`src/rtl/mips_register_file_pkg.sv`:
```
// Shared constants, types and address helpers for the MIPS register file,
// the decode stage and writeback.
package mips_register_file_pkg;

    localparam int REGADDR_WIDTH = 5;
    localparam int DATA_WIDTH    = 32;
    localparam int NUM_REGS      = 32;

    typedef logic [DATA_WIDTH-1:0]    word_t;
    typedef logic [REGADDR_WIDTH-1:0] regaddr_t;

    localparam regaddr_t REG_ZERO = 5'd0;

    // Register 0 is the hardwired zero, so addressing it is the "no write" encoding.
    function automatic logic is_write(input regaddr_t addr);
        return (addr != REG_ZERO);
    endfunction

    function automatic logic bypass_hit(input regaddr_t rd_addr, input regaddr_t wr_addr);
        return is_write(wr_addr) && (rd_addr == wr_addr);
    endfunction

endpackage

```
`src/rtl/mips_register_file_if.sv`:
```
// Decode/writeback-facing bus of the register file: two read ports, one
// write port and the debug mirror.
interface mips_register_file_if;
    import mips_register_file_pkg::*;

    regaddr_t read1_addr;
    regaddr_t read2_addr;
    regaddr_t write_addr;
    word_t    data_in;
    word_t    data_out1;
    word_t    data_out2;
    word_t    debug_out;

    modport master (
        output read1_addr,
        output read2_addr,
        output write_addr,
        output data_in,
        input  data_out1,
        input  data_out2,
        input  debug_out
    );

    modport slave (
        input  read1_addr,
        input  read2_addr,
        input  write_addr,
        input  data_in,
        output data_out1,
        output data_out2,
        output debug_out
    );

endinterface

```
`src/rtl/mips_register_file.sv`:
```
// 32x32 MIPS register file: two combinational read ports, one synchronous write port.
// Define REGFILE_BYPASS_EN to forward same-cycle write data onto matching read ports.
module mips_register_file
    import mips_register_file_pkg::*;
#(
    parameter int DEBUG_REG = 1
) (
    input  logic                 clk,
    input  logic                 rst,
    mips_register_file_if.slave  bus
);

    localparam regaddr_t DEBUG_IDX = regaddr_t'(DEBUG_REG);

    // Register 0 is never stored; only 1..31 exist as flops.
    word_t regs_r [1:NUM_REGS-1];
    word_t view_s [0:NUM_REGS-1];
    word_t rd1_s;
    word_t rd2_s;
    word_t dbg_s;

    // Writeback port: async clear, then one register updated per edge.
    always_ff @(posedge clk or negedge rst) begin
        if (!rst) begin
            for (int i = 1; i < NUM_REGS; i++) begin
                regs_r[i] <= '0;
            end
        end else if (is_write(bus.write_addr)) begin
            regs_r[bus.write_addr] <= bus.data_in;
        end
    end

    // Architectural view of all 32 registers with slot 0 tied to zero.
    always_comb begin
        view_s[0] = '0;
        for (int i = 1; i < NUM_REGS; i++) begin
            view_s[i] = regs_r[i];
        end
    end

    // Read port muxes, optionally forwarding the in-flight write.
    always_comb begin
        rd1_s = '0;
        rd2_s = '0;
`ifdef REGFILE_BYPASS_EN
        if (bypass_hit(bus.read1_addr, bus.write_addr)) begin
            rd1_s = bus.data_in;
        end else begin
            rd1_s = view_s[bus.read1_addr];
        end
        if (bypass_hit(bus.read2_addr, bus.write_addr)) begin
            rd2_s = bus.data_in;
        end else begin
            rd2_s = view_s[bus.read2_addr];
        end
`else
        rd1_s = view_s[bus.read1_addr];
        rd2_s = view_s[bus.read2_addr];
`endif
    end

    // Debug mirror shows stored contents only, never forwarded data.
    always_comb begin
        dbg_s = view_s[DEBUG_IDX];
    end

    assign bus.data_out1 = rd1_s;
    assign bus.data_out2 = rd2_s;
    assign bus.debug_out = dbg_s;

endmodule

```
`src/flat_wrapper.sv`:
```
// flat-port wrapper written by rule: the top's interface ports become plain ports
module mips_register_file_flat import mips_register_file_pkg::*;
#(
    parameter int DEBUG_REG = 1
)
  (clk, rst, bus_read1_addr, bus_read2_addr, bus_write_addr, bus_data_in, bus_data_out1, bus_data_out2, bus_debug_out);
  mips_register_file_if bus_i ();
  input  logic clk;
  input  logic rst;
  input wire logic [$bits(bus_i.read1_addr)-1:0] bus_read1_addr;
  input wire logic [$bits(bus_i.read2_addr)-1:0] bus_read2_addr;
  input wire logic [$bits(bus_i.write_addr)-1:0] bus_write_addr;
  input wire logic [$bits(bus_i.data_in)-1:0] bus_data_in;
  output wire logic [$bits(bus_i.data_out1)-1:0] bus_data_out1;
  output wire logic [$bits(bus_i.data_out2)-1:0] bus_data_out2;
  output wire logic [$bits(bus_i.debug_out)-1:0] bus_debug_out;
  assign bus_i.read1_addr = bus_read1_addr;
  assign bus_i.read2_addr = bus_read2_addr;
  assign bus_i.write_addr = bus_write_addr;
  assign bus_i.data_in = bus_data_in;
  assign bus_data_out1 = bus_i.data_out1;
  assign bus_data_out2 = bus_i.data_out2;
  assign bus_debug_out = bus_i.debug_out;
  mips_register_file #(.DEBUG_REG(DEBUG_REG)) u_core (.clk(clk), .rst(rst), .bus(bus_i));
endmodule
```
`config.mk`:
```
export PLATFORM = asap7
export DESIGN_NAME = mips_register_file_flat
export DESIGN_NICKNAME = d
export VERILOG_FILES = /design/src/rtl/mips_register_file_pkg.sv /design/src/rtl/mips_register_file_if.sv /design/src/rtl/mips_register_file.sv /design/src/flat_wrapper.sv
export SDC_FILE = /design/constraint.sdc
export NUM_CORES = 2
export LEC_CHECK = 0
export BUFFER_PORTS_ARGS = -buffer_cell BUFx2_ASAP7_75t_R
export CORE_MARGIN = 1
export CORE_UTILIZATION = 40
export CORNER = WC
export DETAILED_ROUTE_END_ITERATION = 12
export PLACE_DENSITY_LB_ADDON = 0.08
export SYNTH_ARGS = -nofsm -noshare
export SYNTH_HDL_FRONTEND = slang
export SYNTH_SLANG_ARGS = --single-unit
export TNS_END_PERCENT = 50
```
`constraint.sdc`:
```
# times in ps, capacitances in fF
create_clock -name clk -period 1190 [get_ports clk]
set_clock_uncertainty 5 [all_clocks]
set_input_delay 238 -clock clk [delete_from_list [all_inputs] [get_ports clk]]
set_output_delay 238 -clock clk [all_outputs]
set_load 3 [all_outputs]
```
# After elaboration in Yosys (flattened, before gate mapping)
# Cells that the tools add are included.
# totals
input_bits	49
word_cells	49
regBits	992
# op_classes
bitwise_logic	3
reduce_logical	2
n_lt_le_gt_ge	4
muxes	9
# op_table
op	count
$bwmux 992	1
$bmux 32 s5	2
$demux 32 s5	1
$mux 32	5
$ge 6x6->1 const B	3
$not 5->6	3
$lt 6x1->1 const B	1
$reduce_bool 5->1	1
$logic_and 1x1->1	1

# Logic depth before layout (Yosys ltp)
# depth
ltp_word	6
depth_mapped	9
mapped_depth_nobuf	5

# Least setup slack after synthesis
# No wires, ideal clock.
# synth_path
kind	input to output
from	in bus_read1_addr[1]
to	out bus_data_out1[17]
arrival_ps	545.4
cell_stages	8
path_buffers	3
slack_ps	401.6
cell_sequence	BUFx3 INVx1 AND2x2 BUFx2 BUFx2 AOI211x1 AOI221x1 AO31x2
# synth_via
elab_chain_cells	4
# synth_rtl
element	line	rtl
start, declared	flat_wrapper.sv:10	input wire logic [$bits(bus_i.read1_addr)-1:0] bus_read1_addr;
$not 5->6 (implied by the code)	mips_register_file.sv:57	rd1_s = view_s[bus.read1_addr];
$bmux 32 s5	mips_register_file.sv:57	
$mux 32 (implied by the code) (2 in series)	mips_register_file.sv:57	
end, declared	flat_wrapper.sv:14	output wire logic [$bits(bus_i.data_out1)-1:0] bus_data_out1;
# No other way between the ends. The select of a mux whose other input is x is not followed.

# Worst setup path after layout
# layout_path
from	in bus_read1_addr[0]
to	out bus_data_out1[23]
# The elaborated chain is that of the path after synthesis.

==> flow_summary.ini <==
[status]
status = complete, no violations

[drt]
drt_wl_total_mm = 29.5
drcViolationCount = 0
antenna_left = 0
top_layer = M7
dr.pass1.iters = 5
routed_via_density = 8.84
wl_per_cell_um = 3.68
drt_iter0_markers = 2006
vias = 70900
wl_m2_mm = 12.0
dr_wl_m3_mm = 13.6
m4_wirelength_mm = 3.28

[clock_network]
cts_root_buf = BUFx16f
cts_setup_buffers = 0
holdBufCountCts = 0
cts_buffers = 66
clk_latency_ps = 135
clkTransAtPathRegs_ps = 20
clock_path_buffers = 3
htree_levels = 3
cts_resized = 0
cts.sinks = 992
cts_tree = done

[timing]
setup_slack_ps = 95.7
setup_viol = 0
slew_headroom = 0.0686
period_share = 0.920
worst_pin_slew_ps = 298
fin_setup_tns_ps = 0
hold_violations = 0
fmax_ghz = 0.914
fin_crit_ps = 1094
slew_viol_final = 0
rsz0062_at_grt = false

[setup_path]
rr_startpoint = u_core.regs_r[856]
required_ps = 947
cpMaxStageDelayCell = INVx4
r2r_slack_ps = 976
reg2reg_depth = 2
cpMostUsedCell = BUFx2
reg2reg_to = u_core.regs_r[856]
critPathMaxFanout = 61
crit_type = input pin to output pin
worstPathCellList = BUFx8 -> INVx4 -> BUFx2 -> AO21x1 -> OA221x2 -> AOI221x1 -> AO31x2 -> BUFx2
cpPeakStageDelay_ps = 115
worstPathArrival_ps = 851
cp-end-kind = output pin
startpoint_type = input pin

[grt]
overflow = 0
grt_pass1_vias = 58100
grt_use_total = 0.137
grt_start_max_net_pins = 85
grt_pass1_wl_mm = 40.8

[power_and_ir_drop]
power.density_nw_per_um2 = 2800
fin_total_pwr_mw = 2.77
leakage_nw = 8440
ir_worst_vdd_mv = 1.90

[final_layout]
diodes = 0
layout.nets = 7592
final_cell_count_no_fill = 8026
postLayoutCellArea_sq_um = 987
drive_gt1_frac = 0.217
areaGrowthSynthToFinish_pct = 6.77
nFillCells = 11600

[placed_design]
dp_hpwl_mm = 18.2
portBuffers = 144
pre_cts_ws_ps = 142
place_congestion = 0.591
dp.cells = 7918
placed_area_sq_um = 952

[logic_synthesis]
ys_seq_elements = 992
netlist_area_sq_um = 924
synth.avg_cell_area_sq_um = 0.134
ys_async_sr_fraction = 1.00
seq_area_frac_synth = 0.407
synth_top_area_cell = DFFASRHQNx1
netlist.area_leader.share = 0.407
synth_cells = 6880
yosys_warnings = 1
synth_area_leaders = DFFASRHQNx1 41%, AO21x1 11%, NOR2x1 10%, OA211x2 9.4%, NAND2x1 7.4%
ys.flop_type = DFFASRHQNx1
synth_cell_types = 27

[floorplan]
die_h_um = 50.1
row_count = 177
dieArea_sq_um = 2510
die-width_um = 50.1
io_pins = 145
initial_core_util = 0.403
core_area_sq_um = 2290

[worst_hold_path]
holdPathEnd = u_core.regs_r[97]
hold_start = u_core.regs_r[97]
min_path_type = register to register
holdPathStages = 2

[flow_run]
max-cap-violations = 0
[layer usage]
layer	track usage	up-vias
M1	-	23800
M5	0.0198	6
M3	0.262	4772
M2	0.354	42000
M7	0.000440	-
M4	0.0360	346
M6	0.0000245	2
[final cells by class]
| cell class | count | area [sq um] | share of cell area |
|---|---|---|---|
| multi-input cells | 4658 | 467 | 0.473 |
| flip-flops and latches | 992 | 376 | 0.381 |
| tie cells | 992 | 43.4 | 0.0440 |
| clock buffers | 100 | 33.8 | 0.0342 |
| repair buffers | 350 | 31.5 | 0.0319 |
| inverters | 483 | 21.4 | 0.0217 |
| well taps | 443 | 12.9 | 0.0131 |
| clock inverters | 8 | 0.904 | 0.000916 |
[power by group]
part | switching (mW) | total, mW | internal (mW) | leakage (nW)
Sequential | 0.189 | 1.14 | 0.946 | 2420
Combinational | 0.395 | 0.836 | 0.436 | 5270
Clock | 0.295 | 0.793 | 0.498 | 756
[cells in the mapped netlist (all sizes together) (44+ instances only)]
cell type,count
AO21,1172
NOR2,1088
DFFASRHQN,992
NAND2,782
OA211,748
BUF,746
INV,483
OA21,200
OR4,128
AND2,105
OAI21,88
AND3,72
AO31,64
OA221,64
AOI211,44
AOI221,44
[registers in the layout, summed over array words and instances, names as in the netlist]
name,count
u_core.regs_r,960
u_core.bus.debug_out,32
[how the worst max path moves through the flow]
stage | startpoint | end | slack (ps) | cells past startpoint
2_1_floorplan | bus_read1_addr[1] | bus_data_out1[17] | 402 | 8
3_3_place_gp | bus_read2_addr[2] | bus_data_out2[8] | 138 | 7
3_5_place_dp | bus_read2_addr[2] | bus_data_out2[8] | 142 | 7
4_1_cts | bus_read2_addr[2] | bus_data_out2[8] | 141 | 7
5_1_grt | bus_read1_addr[0] | bus_data_out1[14] | 112 | 8
6_report | bus_read1_addr[0] | bus_data_out1[23] | 96 | 8
[metrics by stage]
step,utilization,hold WS (ps)
2_1_floorplan,-,95.4
3_3_place_gp,0.415,97.4
3_5_place_dp,0.415,97.2
4_1_cts,0.430,98.5
5_1_grt,0.430,101
6_report,0.430,98.2
[layout by cell type (no fill, tap or decap), types with 7 or more instances in the layout]
| master | n |
|---|---|
| AO221x1 | 40 |
| BUFx2 | 223 |
| BUFx16f | 9 |
| AO21x1 | 1172 |
| BUFx24 | 61 |
| AND3x1 | 72 |
| TIEHIx1 | 992 |
| AO31x2 | 64 |
| OA21x2 | 200 |
| BUFx8 | 17 |
| OAI21x1 | 88 |
| AND2x2 | 105 |
| INVx1 | 475 |
| BUFx3 | 40 |
| AOI221x1 | 44 |
| AOI211x1 | 44 |
| NAND2x1 | 782 |
| INVx4 | 7 |
| OA221x2 | 64 |
| AND4x1 | 13 |
| INVx3 | 8 |
| OR4x1 | 128 |
| DFFASRHQNx1 | 992 |
| OA211x2 | 748 |
| NOR2x1 | 1088 |
| BUFx6f | 28 |
| BUFx5 | 62 |
[worst max-delay path, delay by kind of cell]
family,cells,cell delay [ps]
AOI/OAI and AO/OA,4,225
buffers and inverters,4,309
[cell families after synthesis]
kind of cell / Yosys count / synth area share
AND/OR/NAND/NOR: 2194 / 0.210
AO/OA/AOI/OAI: 2464 / 0.295
other: 1 / 0.0000473
buffers and inverters: 1229 / 0.0879
flip-flops: 992 / 0.407
(Power assumes the default switching activity.)
